The PDK used here is IHP SG13G2 with a modified .lib file: the timing, capacitance and power values were changed, while the .lef, .gds and wire RC files are unchanged. All results below are for the modified .lib, and differ from what the original PDK gives.

**src/rtl/radar_sweep_sequencer.sv**
```systemverilog
// Radar scan sequencer: steps the servo through N_STEPS positions in a ping-pong sweep,
// triggers one telemeter measurement per settled position and writes {timeout,dist} per angle.
module radar_sweep_sequencer #(
  parameter int N_STEPS       = 32,
  parameter int STEP_W        = 8,
  parameter int SETTLE_CYCLES = 5_000_000,
  parameter int MEAS_TIMEOUT  = 3_000_000
) (
  input  logic              clk,
  input  logic              reset,
  input  logic              enable,
  output logic [STEP_W-1:0] angle_o,
  output logic              meas_start,
  input  logic              meas_done,
  input  logic [9:0]        dist_i,
  output logic              wr_en,
  output logic [STEP_W-1:0] wr_addr,
  output logic [10:0]       wr_data,
  output logic              sweep_done,
  output logic              sweep_dir,
  output logic              busy
);

  // One counter serves both the settle delay and the measurement timeout.
  localparam int CNT_MAX = (SETTLE_CYCLES > MEAS_TIMEOUT) ? SETTLE_CYCLES : MEAS_TIMEOUT;
  localparam int CNT_W   = $clog2(CNT_MAX + 1);
  localparam logic [CNT_W-1:0]  SETTLE_LAST = CNT_W'(SETTLE_CYCLES - 1);
  localparam logic [CNT_W-1:0]  WAIT_LAST   = CNT_W'(MEAS_TIMEOUT - 1);
  localparam logic [CNT_W-1:0]  CNT_ONE     = CNT_W'(1);
  localparam logic [STEP_W-1:0] IDX_LAST    = STEP_W'(N_STEPS - 1);
  localparam logic [STEP_W-1:0] IDX_ONE     = STEP_W'(1);

  typedef enum logic [2:0] {IDLE, SETTLE, TRIG, WAIT, STORE} state_t;

  state_t            state_q, state_d;
  logic [CNT_W-1:0]  cnt_q, cnt_d;
  logic [STEP_W-1:0] idx_q, idx_d;
  logic              dir_q, dir_d;
  logic [STEP_W-1:0] wr_addr_q, wr_addr_d;
  logic [10:0]       wr_data_q, wr_data_d;
  logic              sweep_done_q, sweep_done_d;
  logic              meas_start_q, meas_start_d;
  logic              wr_en_q, wr_en_d;
  logic              busy_q, busy_d;
  logic              at_end;

  always_comb begin
    state_d      = state_q;
    cnt_d        = cnt_q;
    idx_d        = idx_q;
    dir_d        = dir_q;
    wr_addr_d    = wr_addr_q;
    wr_data_d    = wr_data_q;
    sweep_done_d = 1'b0;
    at_end       = dir_q ? (idx_q == '0) : (idx_q == IDX_LAST);

    case (state_q)
      IDLE: begin
        if (enable) begin
          state_d = SETTLE;
          cnt_d   = '0;
        end
      end
      SETTLE: begin
        if (cnt_q == SETTLE_LAST) begin
          state_d = TRIG;
          cnt_d   = '0;
        end else begin
          cnt_d = cnt_q + CNT_ONE;
        end
      end
      TRIG: begin
        state_d = WAIT;
        cnt_d   = '0;
      end
      WAIT: begin
        // A done arriving on the timeout cycle still delivers the real distance.
        if (meas_done || cnt_q == WAIT_LAST) begin
          state_d      = STORE;
          wr_addr_d    = idx_q;
          wr_data_d    = meas_done ? {1'b0, dist_i} : 11'h7FF;
          sweep_done_d = at_end;
        end else begin
          cnt_d = cnt_q + CNT_ONE;
        end
      end
      STORE: begin
        state_d = enable ? SETTLE : IDLE;
        cnt_d   = '0;
        if (at_end) begin
          dir_d = ~dir_q;
          if (N_STEPS > 1) idx_d = dir_q ? idx_q + IDX_ONE : idx_q - IDX_ONE;
        end else begin
          idx_d = dir_q ? idx_q - IDX_ONE : idx_q + IDX_ONE;
        end
      end
      default: state_d = IDLE;
    endcase

    // Strobes are registered from the next state so they line up with that state.
    meas_start_d = (state_d == TRIG);
    wr_en_d      = (state_d == STORE);
    busy_d       = (state_d != IDLE);
  end

  always_ff @(posedge clk or posedge reset) begin
    if (reset) begin
      state_q      <= IDLE;
      cnt_q        <= '0;
      idx_q        <= '0;
      dir_q        <= 1'b0;
      wr_addr_q    <= '0;
      wr_data_q    <= '0;
      sweep_done_q <= 1'b0;
      meas_start_q <= 1'b0;
      wr_en_q      <= 1'b0;
      busy_q       <= 1'b0;
    end else begin
      state_q      <= state_d;
      cnt_q        <= cnt_d;
      idx_q        <= idx_d;
      dir_q        <= dir_d;
      wr_addr_q    <= wr_addr_d;
      wr_data_q    <= wr_data_d;
      sweep_done_q <= sweep_done_d;
      meas_start_q <= meas_start_d;
      wr_en_q      <= wr_en_d;
      busy_q       <= busy_d;
    end
  end

  assign angle_o    = idx_q;
  assign sweep_dir  = dir_q;
  assign wr_addr    = wr_addr_q;
  assign wr_data    = wr_data_q;
  assign sweep_done = sweep_done_q;
  assign meas_start = meas_start_q;
  assign wr_en      = wr_en_q;
  assign busy       = busy_q;

endmodule
```
**config.mk**
```make
export PLATFORM = ihp-sg13g2
export DESIGN_NAME = radar_sweep_sequencer
export DESIGN_NICKNAME = d
export VERILOG_FILES = /design/src/rtl/radar_sweep_sequencer.sv
export SDC_FILE = /design/constraint.sdc
export NUM_CORES = 1
export LEC_CHECK = 0
export BUFFER_PORTS_ARGS = -buffer_cell sg13g2_buf_2
export CAP_MARGIN = 10
export CORE_MARGIN = 22
export CORE_UTILIZATION = 45
export DETAILED_ROUTE_END_ITERATION = 16
export LIB_FILES = /design/modified/sg13g2_stdcell_typ_1p20V_25C.lib
export PLACE_DENSITY = 0.66
export RECOVER_POWER = 25
export SLEW_MARGIN = 5
export SYNTH_ARGS = -nofsm -noshare
export SYNTH_HDL_FRONTEND = slang
export SYNTH_SLANG_ARGS = --single-unit
```
**constraint.sdc**
```tcl
create_clock -name clk -period 3.1 [get_ports clk]
set_input_delay 0.93 -clock clk [delete_from_list [all_inputs] [get_ports clk]]
set_output_delay 0.93 -clock clk [all_outputs]
set_load 0.01 [all_outputs]
```
**ihp-sg13g2_excerpts/config.mk**
```make
# Some lines of ihp-sg13g2/config.mk
# A value set with ?= is a default, which the design's own settings replace.
export DONT_USE_CELLS += \
sg13g2_lgcp_1 \
sg13g2_sighold \
sg13g2_slgcp_1 \
sg13g2_dfrbp_2
export IO_PLACER_V ?= Metal2
export IO_PLACER_H ?= Metal3
export CORE_MARGIN ?= 17.5
export PLACE_DENSITY ?= 0.65
export MIN_ROUTING_LAYER    ?= Metal2
export MAX_ROUTING_LAYER    ?= Metal5
```
**ihp-sg13g2_excerpts/tech.lef**
```lef
# Some lines of ihp-sg13g2/lef/sg13g2_tech.lef
LAYER Metal1
  TYPE ROUTING ;
  DIRECTION HORIZONTAL ;
  PITCH 0.42 ;
  WIDTH 0.16 ;
END Metal1
LAYER Metal2
  TYPE ROUTING ;
  DIRECTION VERTICAL ;
  PITCH 0.48 ;
  WIDTH 0.20 ;
END Metal2
LAYER Metal3
  TYPE ROUTING ;
  DIRECTION HORIZONTAL ;
  PITCH 0.42 ;
  WIDTH 0.20 ;
END Metal3
LAYER Metal4
  TYPE ROUTING ;
  DIRECTION VERTICAL ;
  PITCH 0.48 ;
  WIDTH 0.20 ;
END Metal4
LAYER Metal5
  TYPE ROUTING ;
  DIRECTION HORIZONTAL ;
  PITCH 0.42 ;
  WIDTH 0.20 ;
END Metal5
# Some lines of ihp-sg13g2/lef/sg13g2_stdcell.lef
SITE CoreSite
  CLASS CORE ;
  SIZE 0.48 BY 3.78 ;
END CoreSite
```
**ihp-sg13g2_excerpts/setRC.tcl**
```tcl
# Some lines of ihp-sg13g2/setRC.tcl
# Resistance in kohm and capacitance in pF, per um of wire. Final timing uses extracted values instead.
set_layer_rc -layer Metal2 -resistance 2.53519E-03 -capacitance 1.69121E-04
set_layer_rc -layer Metal3 -resistance 1.54329E-03 -capacitance 1.82832E-04
set_layer_rc -layer Metal4 -resistance 6.31424E-04 -capacitance 1.66454E-04
set_layer_rc -layer Metal5 -resistance 6.84051E-04 -capacitance 8.57431E-05
set_wire_rc -signal -resistance 2.07259E-03 -capacitance 1.73072E-04
set_wire_rc -clock -resistance 2.48603E-03 -capacitance 1.44812E-04
```
**ihp-sg13g2_excerpts/modified/cells.lib**
```liberty
/* Modified .lib (not the original IHP SG13G2 values) */
/* Excerpt of the modified library that the flow read. Cells: for some kinds of gate, the type with
   the most total area after synthesis of run 1. It also covers part of the worst setup path after
   synthesis of run 1. Some of that path's arcs have their delay table, with only the index points
   near the path's slews and loads. Of an arc's conditions, only those that set its delay on the
   path are kept. The other tables are samples, cut to their first index points. Other cells,
   attributes and tables are omitted. */
/* /design/modified/sg13g2_stdcell_typ_1p20V_25C.lib (modified) */
library (sg13g2_stdcell_typ_1p20V_25C) {
  delay_model : table_lookup;
  capacitive_load_unit (1,pf);
  leakage_power_unit : "1pW";
  time_unit : "1ns";
  voltage_unit : "1V";
  input_threshold_pct_fall : 50;
  input_threshold_pct_rise : 50;
  nom_voltage : 1.2;
  output_threshold_pct_fall : 50;
  output_threshold_pct_rise : 50;
  slew_lower_threshold_pct_fall : 20;
  slew_lower_threshold_pct_rise : 20;
  slew_upper_threshold_pct_fall : 80;
  slew_upper_threshold_pct_rise : 80;
  power_lut_template (POWER_7x7ds1) {
    variable_1 : input_transition_time;
    variable_2 : total_output_net_capacitance;
  }
  lu_table_template (TIMING_DELAY_7x7ds1) {
    variable_1 : input_net_transition;
    variable_2 : total_output_net_capacitance;
  }
  power_lut_template (passive_POWER_7x1ds1) {
    variable_1 : input_transition_time;
  }
  cell (sg13g2_a21oi_1) {
    area : 9.072;
    cell_leakage_power : 80.1339;
    pin (Y) {
      direction : "output";
      function : "!((A1*A2)+B1)";
      timing () {
        related_pin : "A1";
        timing_sense : negative_unate;
        timing_type : combinational;
        cell_rise (TIMING_DELAY_7x7ds1) {
          index_1 ("0.0186, 0.0966");
          index_2 ("0.001, 0.0234");
          values ( \
            "0.0267388, 0.101861", \
            "0.0414092, 0.120362" \
          );
        }
      }
    }
    pin (A1) {
      direction : "input";
      capacitance : 0.00286322;
    }
    pin (A2) {
      direction : "input";
      capacitance : 0.00289702;
    }
    pin (B1) {
      direction : "input";
      capacitance : 0.00273438;
    }
  }
  cell (sg13g2_and3_1) {
    area : 12.7008;
    cell_leakage_power : 108.53;
    pin (X) {
      direction : "output";
      function : "(A*B*C)";
      timing () {
        related_pin : "A";
        timing_sense : positive_unate;
        timing_type : combinational;
        cell_rise (TIMING_DELAY_7x7ds1) {
          index_1 ("0.0186, 0.0966, 0.174");
          index_2 ("0.001, 0.0234, 0.039");
          values ( \
            "0.0638293, 0.117511, 0.148724", \
            "0.086407, 0.140451, 0.171869", \
            "0.102843, 0.157976, 0.18941" \
          );
        }
      }
    }
    pin (A) {
      direction : "input";
      capacitance : 0.00291608;
    }
    pin (B) {
      direction : "input";
      capacitance : 0.00289157;
    }
    pin (C) {
      direction : "input";
      capacitance : 0.00290085;
    }
  }
  cell (sg13g2_buf_1) {
    area : 7.2576;
    cell_leakage_power : 80.5314;
    pin (X) {
      direction : "output";
      function : "A";
    }
    pin (A) {
      direction : "input";
      capacitance : 0.00258026;
    }
  }
  cell (sg13g2_buf_8) {
    area : 23.5872;
    pin (X) {
      direction : "output";
      function : "A";
      timing () {
        related_pin : "A";
        timing_sense : positive_unate;
        timing_type : combinational;
        cell_fall (TIMING_DELAY_7x7ds1) {
          index_1 ("0.0186, 0.0966");
          index_2 ("0.001, 0.1872");
          values ( \
            "0.0636712, 0.12987", \
            "0.1012, 0.168621" \
          );
        }
      }
    }
    pin (A) {
      direction : "input";
      capacitance : 0.00976499;
    }
  }
  cell (sg13g2_dfrbpq_1) {
    area : 48.9888;
    cell_leakage_power : 602.409;
    pin (Q) {
      direction : "output";
      function : "IQ";
      timing () {
        related_pin : "CLK";
        timing_sense : non_unate;
        timing_type : rising_edge;
        cell_rise (TIMING_DELAY_7x7ds1) {
          index_1 ("0.0186, 0.0966");
          index_2 ("0.001, 0.0234");
          values ( \
            "0.0937872, 0.132934", \
            "0.11633, 0.155821" \
          );
        }
      }
    }
    pin (CLK) {
      direction : "input";
      capacitance : 0.00271429;
      internal_power () {
        rise_power (passive_POWER_7x1ds1) {
          index_1 ("0.0186, 0.0966, 0.174");
          values ( \
            "0.013919, 0.0134322, 0.0134655" \
          );
        }
      }
    }
    pin (D) {
      direction : "input";
      capacitance : 0.00139123;
    }
    pin (RESET_B) {
      direction : "input";
      capacitance : 0.00498493;
    }
    ff (IQ,IQN) {
      clear : "RESET_B'";
      clocked_on : "CLK";
      next_state : "D";
    }
  }
  cell (sg13g2_inv_1) {
    area : 5.4432;
    cell_leakage_power : 86.3144;
    pin (Y) {
      direction : "output";
      function : "!(A)";
      timing () {
        related_pin : "A";
        timing_sense : negative_unate;
        timing_type : combinational;
        cell_rise (TIMING_DELAY_7x7ds1) {
          index_1 ("0.0186, 0.0966, 0.174");
          index_2 ("0.001, 0.0234");
          values ( \
            "0.0207703, 0.0857459", \
            "0.0402317, 0.128653", \
            "0.0499539, 0.16264" \
          );
        }
      }
    }
    pin (A) {
      direction : "input";
      capacitance : 0.00338359;
    }
  }
  cell (sg13g2_mux2_1) {
    area : 18.144;
    cell_leakage_power : 241.412;
    pin (X) {
      direction : "output";
      function : "(!S*A0)+(S*A1)";
      timing () {
        related_pin : "A0";
        timing_sense : positive_unate;
        timing_type : combinational;
        cell_rise (TIMING_DELAY_7x7ds1) {
          index_1 ("0.0186, 0.0966, 0.174");
          index_2 ("0.001, 0.0234");
          values ( \
            "0.0692086, 0.131073", \
            "0.100319, 0.162475", \
            "0.121489, 0.184428" \
          );
        }
      }
    }
    pin (A0) {
      direction : "input";
      capacitance : 0.0025303;
    }
    pin (A1) {
      direction : "input";
      capacitance : 0.002625;
    }
    pin (S) {
      direction : "input";
      capacitance : 0.00459578;
    }
  }
  cell (sg13g2_nand2_1) {
    area : 7.2576;
    cell_leakage_power : 82.0581;
    pin (Y) {
      direction : "output";
      function : "!(A*B)";
      timing () {
        related_pin : "A";
        timing_sense : negative_unate;
        timing_type : combinational;
        cell_rise (TIMING_DELAY_7x7ds1) {
          index_1 ("0.0186, 0.0966, 0.174");
          index_2 ("0.001, 0.0234, 0.039");
          values ( \
            "0.0238539, 0.0912033, 0.136601", \
            "0.0458909, 0.135989, 0.183006", \
            "0.0568883, 0.171473, 0.224106" \
          );
        }
      }
    }
    pin (A) {
      direction : "input";
      capacitance : 0.00343426;
    }
    pin (B) {
      direction : "input";
      capacitance : 0.00354396;
    }
  }
  cell (sg13g2_nor2_1) {
    area : 7.2576;
    cell_leakage_power : 79.6066;
    pin (Y) {
      direction : "output";
      function : "!(A+B)";
      internal_power () {
        related_pin : "B";
        rise_power (POWER_7x7ds1) {
          index_1 ("0.0186, 0.0966");
          index_2 ("0.001, 0.0234");
          values ( \
            "0.00210409, 0.00249764", \
            "0.00202551, 0.00225905" \
          );
        }
      }
    }
    pin (A) {
      direction : "input";
      capacitance : 0.00425695;
    }
    pin (B) {
      direction : "input";
      capacitance : 0.00408668;
    }
  }
  cell (sg13g2_nor3_1) {
    area : 9.072;
    pin (Y) {
      direction : "output";
      function : "!(A+B+C)";
      timing () {
        related_pin : "C";
        timing_sense : negative_unate;
        timing_type : combinational;
        cell_rise (TIMING_DELAY_7x7ds1) {
          index_1 ("0.0186, 0.0966");
          index_2 ("0.001, 0.0234");
          values ( \
            "0.0511221, 0.23799", \
            "0.074333, 0.265348" \
          );
        }
      }
    }
    pin (A) {
      direction : "input";
      capacitance : 0.00421537;
    }
    pin (B) {
      direction : "input";
      capacitance : 0.00423116;
    }
    pin (C) {
      direction : "input";
      capacitance : 0.00405826;
    }
  }
  cell (sg13g2_o21ai_1) {
    area : 9.072;
    cell_leakage_power : 134.238;
    pin (Y) {
      direction : "output";
      function : "!((A1+A2)*B1)";
      timing () {
        related_pin : "A1";
        timing_sense : negative_unate;
        timing_type : combinational;
        cell_fall (TIMING_DELAY_7x7ds1) {
          index_1 ("0.0186, 0.0966");
          index_2 ("0.001, 0.0234");
          values ( \
            "0.0305862, 0.0933134", \
            "0.0483201, 0.116526" \
          );
        }
      }
      internal_power () {
        related_pin : "B1";
        rise_power (POWER_7x7ds1) {
          index_1 ("0.0186, 0.0966, 0.174");
          index_2 ("0.001, 0.0234");
          values ( \
            "0.00126008, 0.0016422", \
            "0.00114597, 0.00146658", \
            "0.00125629, 0.00135895" \
          );
        }
      }
    }
    pin (A1) {
      direction : "input";
      capacitance : 0.00330412;
    }
    pin (A2) {
      direction : "input";
      capacitance : 0.00327379;
    }
    pin (B1) {
      direction : "input";
      capacitance : 0.00314544;
    }
  }
  cell (sg13g2_or3_1) {
    area : 12.7008;
    cell_leakage_power : 104.854;
    pin (X) {
      direction : "output";
      function : "(A+B+C)";
      timing () {
        related_pin : "C";
        timing_sense : positive_unate;
        timing_type : combinational;
        cell_rise (TIMING_DELAY_7x7ds1) {
          index_1 ("0.0966, 0.174");
          index_2 ("0.001, 0.0234, 0.039");
          values ( \
            "0.0528089, 0.0910108, 0.115772", \
            "0.0657894, 0.104666, 0.129561" \
          );
        }
      }
    }
    pin (A) {
      direction : "input";
      capacitance : 0.00345033;
    }
    pin (B) {
      direction : "input";
      capacitance : 0.00336175;
    }
    pin (C) {
      direction : "input";
      capacitance : 0.0031961;
    }
  }
  cell (sg13g2_xnor2_1) {
    area : 14.5152;
    cell_leakage_power : 120.756;
    pin (Y) {
      direction : "output";
      function : "!(A^B)";
      timing () {
        related_pin : "B";
        timing_sense : positive_unate;
        timing_type : combinational;
        when : "A";
        cell_rise (TIMING_DELAY_7x7ds1) {
          index_1 ("0.0186, 0.0966, 0.174");
          index_2 ("0.001, 0.0234");
          values ( \
            "0.0673912, 0.133547", \
            "0.0993277, 0.166975", \
            "0.120462, 0.188995" \
          );
        }
      }
    }
    pin (A) {
      direction : "input";
      capacitance : 0.00680237;
    }
    pin (B) {
      direction : "input";
      capacitance : 0.00615686;
    }
  }
}
```
Results with the modified .lib:
* Use of the excerpt's cells after synthesis of run 1
** Cells by type
- dfrbpq_1 :: count 57, total area 2792.4 um2
- o21ai_1 :: count 42, total area 381.0 um2
- nor2_1 :: count 29, total area 210.5 um2
- inv_1 :: count 36, total area 196.0 um2
- mux2_1 :: count 10, total area 181.4 um2
- a21oi_1 :: count 19, total area 172.4 um2
- or3_1 :: count 12, total area 152.4 um2
- nand2_1 :: count 15, total area 108.9 um2
- xnor2_1 :: count 6, total area 87.1 um2
- and3_1 :: count 6, total area 76.2 um2
- buf_1 :: count 10, total area 72.6 um2
- nor3_1 :: count 8, total area 72.6 um2
- buf_8 :: count 1, total area 23.6 um2
- other types (18) :: count 81, total area 944.9 um2
- all cells :: count 332, total area 5471.8 um2

* Worst setup path after synthesis of run 1, arc by arc
No wires, ideal clock.
** Launch
- Kind :: input-to-reg
- Input arrival :: 0.9300 ns
** Arcs
- nor3_1 :: timing arc C to Y, edge in and out fall to rise, input transition 0.0000 ns, fanout 2, output load 0.0075 pF, arc delay 0.0996 ns, output arrival 1.0296 ns
- or3_1 :: timing arc C to X, edge in and out rise to rise, input transition 0.1258 ns, fanout 2, output load 0.0062 pF, arc delay 0.0666 ns, output arrival 1.0963 ns
- o21ai_1 :: timing arc A1 to Y, edge in and out rise to fall, input transition 0.0233 ns, fanout 2, output load 0.0139 pF, arc delay 0.0680 ns, output arrival 1.1642 ns
- buf_8 :: timing arc A to X, edge in and out fall to fall, input transition 0.0734 ns, fanout 10, output load 0.0321 pF, arc delay 0.1012 ns, output arrival 1.2655 ns
- o21ai_1 :: timing arc A1 to Y, edge in and out fall to rise, input transition 0.0296 ns, fanout 3, output load 0.0130 pF, arc delay 0.1022 ns, output arrival 1.3677 ns
- xnor2_1 :: timing arc B to Y, edge in and out rise to rise, input transition 0.1089 ns, fanout 1, output load 0.0042 pF, arc delay 0.1123 ns, output arrival 1.4800 ns
- nor2_1 :: timing arc B to Y, edge in and out rise to fall, input transition 0.0780 ns, fanout 1, output load 0.0014 pF, arc delay 0.0366 ns, output arrival 1.5167 ns
** At the end point
- Arrival :: 1.5167 ns
- Data required time :: 3.0234 ns
- Slack :: 1.5068 ns

Results with the modified .lib:
==> summary.md, run 1 <==
| Metric | Value |
|---|---|
| Status | `finished, violations left` |
| Failing checks | `max-fanout violations` |
| Setup-failing EPs final | `0` |
| Final Util | `54.8%` |
| Setup TNS | `0 ns` |
| Clock tree sinks | `57` |
| Syn nets | `346` |
| Initial antenna violation count | `0` |
| Startpoint type of the worst setup path | `input port` |
| Port-buffer cells | `45` |
| First-pass GRT wire length | `16,300 um` |
| DRC viols | `0` |
| Max-slew headroom | `85.8%` |
| Crit path DAT | `1.96 ns` |
| Largest net degree at the start of global routing | `17` |
| Crit-path slowest cell | `nor2_1` |
| Worst IR Drop VDD | `4310 uV` |
| Mapped cell area | `0.00547 mm2` |
| Die ar. | `0.0238 mm2` |
| Register area | `0.00279 mm2` |
| Avg Inst Size Synth | `16.5 um2` |
| Metal2 wire length | `5480 um` |
| Sequential area share after synthesis | `51.0%` |
| Yosys cell types | `31` |
| Clk Latency, worst-skew pair | `0.36 ns` |
| Metal3 WL | `4730 um` |
| CP max stage delay | `0.27 ns` |
| CTS root buf | `buf_4` |
| Ports | `46` |
| Total GRT Usage | `6.11%` |
| Beginning of the worst hold path | `wr_data[10]` |
| Period utilisation layout | `54.3%` |
| Avg WL per Cell | `25.0 um` |
| Clock Path Buffers | `2` |
| Worst min path class | `flip-flop to flip-flop` |
| Fin nets | `421` |
| Wire length on Metal4 | `101 um` |
| Max FO, Critical Path | `8` |
| Worst slew pin tran | `0.356 ns` |
| Antenna viol nets, final | `0` |
| Area grow syn2layout | `16.4%` |
| Drt total wl | `10,300 um` |
| Pins Over Slew Limit | `0` |
| Syn. warnings | `1` |
| RSZ-0062 raised after global routing | `no` |
| Critical Path RT | `3.38 ns` |
| Die width | `154 um` |
| Well Taps | `0` |
| Number of global-route vias before repair | `2,676` |
| Critical path's top delay family | `simple AND/OR/NAND/NOR gates` |
| Worst-path cell chain | `buf_1 > nor3_1 > or3_1 > o21ai_1 > nor2_1 > buf_1 > nand2_1 > o21ai_1` |
| Crit path kind | `input port to flip-flop` |
| Row cnt | `28` |
| Detail Placement HPWL | `7660 um` |
| Hold_buf cts | `0` |
| Setup Buffers After CTS | `0` |
| P_leak | `437 nW` |
| DR iter-0 viols | `121` |
| Share of the synthesized area in the top cell type | `51.0%` |
| Share of cells above drive strength 1 | `17.5%` |
| Pins over their fanout limit | `1` |
| H-tree levels | `4` |
| Post-cts gate resize count | `0` |
| Post-route cell area | `0.00637 mm2` |
| Final Hold Viols | `0` |
| Max Clock Freq | `594 MHz` |
| Core footprint | `0.0116 mm2` |
| Initial Util | `47.0%` |
| Area post-placement | `0.00593 mm2` |
| Multi-input logic area | `0.00233 mm2` |
| Yosys top cell by area | `dfrbpq_1` |
| Reg clk slew, reported paths | `0.03 ns` |
| Cell count after placement | `388` |
| Power Density | `323 mW/mm2` |
| Vias/cell | `6.32` |
| Clock Skews | `0.0111 ns` |
| Worst Path Buf+Inv | `2` |
| Total global routing overflow | `0` |
| Ranking of synthesized cells by area | `dfrbpq_1 (51%), o21ai_1 (7.0%), nor2_1 (3.8%), inv_1 (3.6%), mux2_1 (3.3%)` |
| Origin of the critical flop-to-flop path | `cnt_q[0]` |
| CTS tree | `done` |
| TritonCTS buffer count | `17` |
| Yosys reg bits | `57` |
| GPL Wtd Cong | `0.517` |
| Fillers | `653` |
| Synth Flop Type | `dfrbpq_1` |
| First drt pass iteration count | `4` |
| Die H | `154 um` |
| # diodes | `0` |
| Post-layout power | `2.06 mW` |
| Vias | `2,602` |
| Crit end category | `flip-flop` |
| Final cell count without fillers | `412` |
| Crit. Startpoint | `enable` |
| Number of max-cap violations | `0` |
| Tmin final | `1.68 ns` |
| Post-Synthesis Cells | `332` |
-- per-layer routing --
metal | part of all wire [%] | track usage [%] | up-vias
Metal5 | 0.039 | 0 | -
Metal4 | 0.98 | 0 | 2
Metal3 | 46 | 9.97 | 30
Metal2 | 53 | 15.0 | 1217
Metal1 | - | - | 1353
-- synth_stat cells, types with 8 or more instances --
cell type and instances:
a21oi_1 19, a22oi_1 11, buf_1 10, dfrbpq_1 57, inv_1 36, mux2_1 10, nand2_1 15, nand2b_1 9
nor2_1 29, nor3_1 8, o21ai_1 42, or3_1 12
-- worst reg2reg max path: stages, from the launching register on --
cell and delay [ns]:
dfrbpq_1 0.15, nand4_1 0.19, buf_1 0.22, nor4_1 0.22
a21oi_1 0.11, nor2_1 0.27, buf_1 0.23, nand2_1 0.09
o21ai_1 0.03
-- layout by cell type (no fill, tap or decap), drive strengths merged, types with 3 or more instances in the layout --
cell and count:
inv 36, buf 95, nor4 8, mux2 10, or2 3, and2 6, and3 6, nand2b 9
nand3 5, or4 3, nand3b 5, a21oi 19, a221oi 4, nand2 15, nor2 29, and4 4
xnor2 6, nand4 6, xor2 6, or3 12, nor3 9, dfrbpq 57, a22oi 11, o21ai 42
nor2b 5
-- registers in the layout (all words and copies together) (netlist names) --
signal / flops
sweep_done: 1
cnt_q: 23
busy: 1
meas_start: 1
sweep_dir: 1
state_q: 3
wr_addr: 8
angle_o: 8
wr_data: 11
-- through the flow --
step	worst slack [ns]	hold WS, ns
2_1_floorplan	1.13	0.169
3_3_place_gp	1.17	0.176
3_5_place_dp	1.10	0.174
4_1_cts	1.46	0.183
5_1_grt	1.36	0.191
6_report	1.42	0.183
-- final timing paths --
path,slack (ns),cells after the start,endpoint
max,1.42,8,cnt_q[0]
min,0.18,2,wr_data[10]
max reg2reg,1.52,8,cnt_q[0]
min reg2reg,0.18,2,wr_data[10]
max in group asynchronous,1.55,5,cnt_q[3]
min in group asynchronous,0.86,2,sweep_dir
-- cells by family (layout without fill, tap and decap cells) --
family,Yosys count,after routing,share of synthesized area (%)
AND/OR/NAND/NOR,125,125,22.7
AO/OA/AOI/OAI,77,77,13.6
flip-flops,57,57,51.0
buffers and inverters,51,131,6.20
XOR/XNOR,12,12,3.18
multiplexers,10,10,3.32
-- final cells by class --
type | count | area share, %
clock buffers | 24 | 7.15
inverters | 36 | 3.08
multi-input cells | 224 | 36.6
flip-flops and latches | 57 | 43.8
repair buffers | 71 | 9.37
-- power breakdown --
group          switching [mW]  internal [mW]
Clock                   0.231          0.442
Combinational          0.0465         0.0273
Sequential             0.0266           1.28
No activity file was read; power rests on OpenSTA's default activity.
==> inputs of run 2 (changes only) <==
Clock period 3.1 ns to 1.6 ns, I/O delays scaled along.
Results with the modified .lib:
==> run 2 against run 1 <==
The flow still finishes with violations (max-fanout violations). Critical path type is now flip-flop to flip-flop. Sequential power grew 94%. Count of clock-buffer cells in the layout is the same. Design area is 0.94% higher.
==> summary.md, run 2 (synthesis results as in run 1) <==
| Metric | Value |
|---|---|
| Crit end category | `flip-flop` |
| First drt pass iteration count | `4 (unchanged)` |
| Period utilisation layout | `85.2%` |
| Pins over their fanout limit | `1 (unchanged)` |
| Largest net degree at the start of global routing | `17 (unchanged)` |
| Clock Skews | `0.0103 ns (-0.000820 ns)` |
| DR iter-0 viols | `177 (+46%)` |
| Max Clock Freq | `734 MHz` |
| Post-route cell area | `0.00643 mm2 (+0.94%)` |
| Power Density | `619 mW/mm2 (+92%)` |
| CTS root buf | `buf_4` |
| Cell count after placement | `394 (+1.5%)` |
| Max FO, Critical Path | `7 (-1)` |
| RSZ-0062 raised after global routing | `no` |
| Worst slew pin tran | `0.354 ns (-0.00201 ns)` |
| Area grow syn2layout | `17.5%` |
| Port-buffer cells | `45 (unchanged)` |
| Worst min path class | `flip-flop to flip-flop` |
| Final Util | `55.3% (+0.51 points)` |
| Final Hold Viols | `0 (unchanged)` |
| Well Taps | `0 (unchanged)` |
| Number of max-cap violations | `0 (unchanged)` |
| Core footprint | `0.0116 mm2 (unchanged)` |
| Startpoint type of the worst setup path | `flip-flop` |
| Worst IR Drop VDD | `9370 uV (+120%)` |
| Setup-failing EPs final | `0 (unchanged)` |
| Share of cells above drive strength 1 | `18.2% (+0.71 points)` |
| Setup TNS | `0 ns (unchanged)` |
| # diodes | `0 (unchanged)` |
| Max-slew headroom | `85.9% (about the same)` |
| Fin nets | `427 (+1.4%)` |
| H-tree levels | `4 (unchanged)` |
| CP max stage delay | `0.20 ns (-0.07 ns)` |
| Clock tree sinks | `57 (unchanged)` |
| GPL Wtd Cong | `0.521 (+0.66%)` |
| Vias | `2,598 (-0.15%)` |
| Tmin final | `1.36 ns` |
| Post-layout power | `3.98 mW (+94%)` |
| Post-cts gate resize count | `0 (unchanged)` |
| Die width | `154 um (unchanged)` |
| Number of global-route vias before repair | `2,621 (-2.1%)` |
| Reg clk slew, reported paths | `0.03 ns (about the same)` |
| Commonest non-fill, non-tap cell in the layout | `dfrbpq_1` |
| Total global routing overflow | `0 (unchanged)` |
| Crit path DAT | `1.64 ns (-0.32 ns)` |
| Clk Latency, worst-skew pair | `0.35 ns (about the same)` |
| Worst path most repeated cell | `buf_1` |
| Crit path kind | `flip-flop to flip-flop` |
| Clock Path Buffers | `2 (unchanged)` |
| TritonCTS buffer count | `17 (unchanged)` |
| Hold_buf cts | `0 (unchanged)` |
| Drt total wl | `10,100 um (-1.7%)` |
| Detail Placement HPWL | `7670 um (+0.12%)` |
| Status | `finished, violations left` |
| Crit-path slowest cell | `buf_1` |
| Total GRT Usage | `6.08% (-0.034 points)` |
| Most frequent cells in the layout | `dfrbpq_1 (57), buf_2 (55), o21ai_1 (42)` |
| First-pass GRT wire length | `16,300 um (-0.44%)` |
| Initial Util | `47.0% (unchanged)` |
| Vias/cell | `6.22 (-1.6%)` |
| Avg WL per Cell | `24.3 um (-3.1%)` |
| Die ar. | `0.0238 mm2 (unchanged)` |
| DRC viols | `0 (unchanged)` |
| Pins Over Slew Limit | `0 (unchanged)` |
| Critical Path RT | `1.88 ns (-1.50 ns)` |
| Antenna viol nets, final | `0 (unchanged)` |
| Worst-path cell chain | `nand4_1 > buf_1 > nor4_2 > a21oi_1 > nand3b_1 > buf_1 > buf_1 > a22oi_1` |
| Initial antenna violation count | `0 (unchanged)` |
| Ports | `46 (unchanged)` |
| Setup Buffers After CTS | `0 (unchanged)` |
| Max FFs per register | `23 (unchanged)` |
| Failing checks | `max-fanout violations` |
| Die H | `154 um (unchanged)` |
| Area post-placement | `0.00598 mm2 (+0.86%)` |
| CTS tree | `done` |
| Largest Register | `cnt_q` |
| Final cell count without fillers | `418 (+1.5%)` |
| P_leak | `435 nW (-0.52%)` |
| Row cnt | `28 (unchanged)` |
-- run 2: changes by cell type in the layout (fill, tap and decap cells not counted) --
| cell | previous run | this run |
|---|---|---|
| buf_2 | 52 | 55 |
| nor4_1 | 6 | 5 |
| nor4_2 | 2 | 3 |
| buf_1 | 26 | 29 |
-- run 2: worst max-delay path: cells and delay by family (launching register included) --
family	cells	cell delay, ns
AO/OA/AOI/OAI	2	0.14
buffers and inverters	3	0.53
flip-flops	1	0.15
AND/OR/NAND/NOR	3	0.46
-- run 2: metal layers --
metal | up-vias | routed length [um] | global-route usage, %
Metal5 | - | 7 | 0
Metal4 | 2 | 200 | 0
Metal3 | 50 | 4470 | 9.37
Metal2 | 1182 | 5460 | 15.7
Metal1 | 1364 | - | -
-- run 2: power breakdown --
| group | internal [mW] | switching, mW |
|---|---|---|
| registers | 2.49 | 0.0544 |
| clock network | 0.855 | 0.438 |
| logic | 0.0553 | 0.0905 |
-- run 2: worst paths after layout --
check	to	slack (ns)	start	cells past startpoint
setup / recovery	wr_data[5]	0.24	cnt_q[0]	8
hold / removal	wr_data[1]	0.19	wr_data[1]	2
setup reg to reg	wr_data[5]	0.24	cnt_q[0]	8
hold reg to reg	wr_data[1]	0.19	wr_data[1]	2
max in group asynchronous	cnt_q[22]	0.76	reset	4
min in group asynchronous	angle_o[2]	0.35	reset	2
-- run 2: stage by stage --
step	hold slack (ns)	setup WS, ns
3_5_place_dp	0.178	0.168
4_1_cts	0.187	0.242
5_1_grt	0.190	0.103
6_report	0.185	0.237
3_3_place_gp	0.174	0.213
2_1_floorplan	0.169	0.0801
-- run 2: cell type report --
cell class                 instances  area, um2
timing repair buffer              77        646
fill                             640       5200
clock buffer                      24        455
sequential                        57       2790
inverter                          36        196
multi-input combinational        224       2340
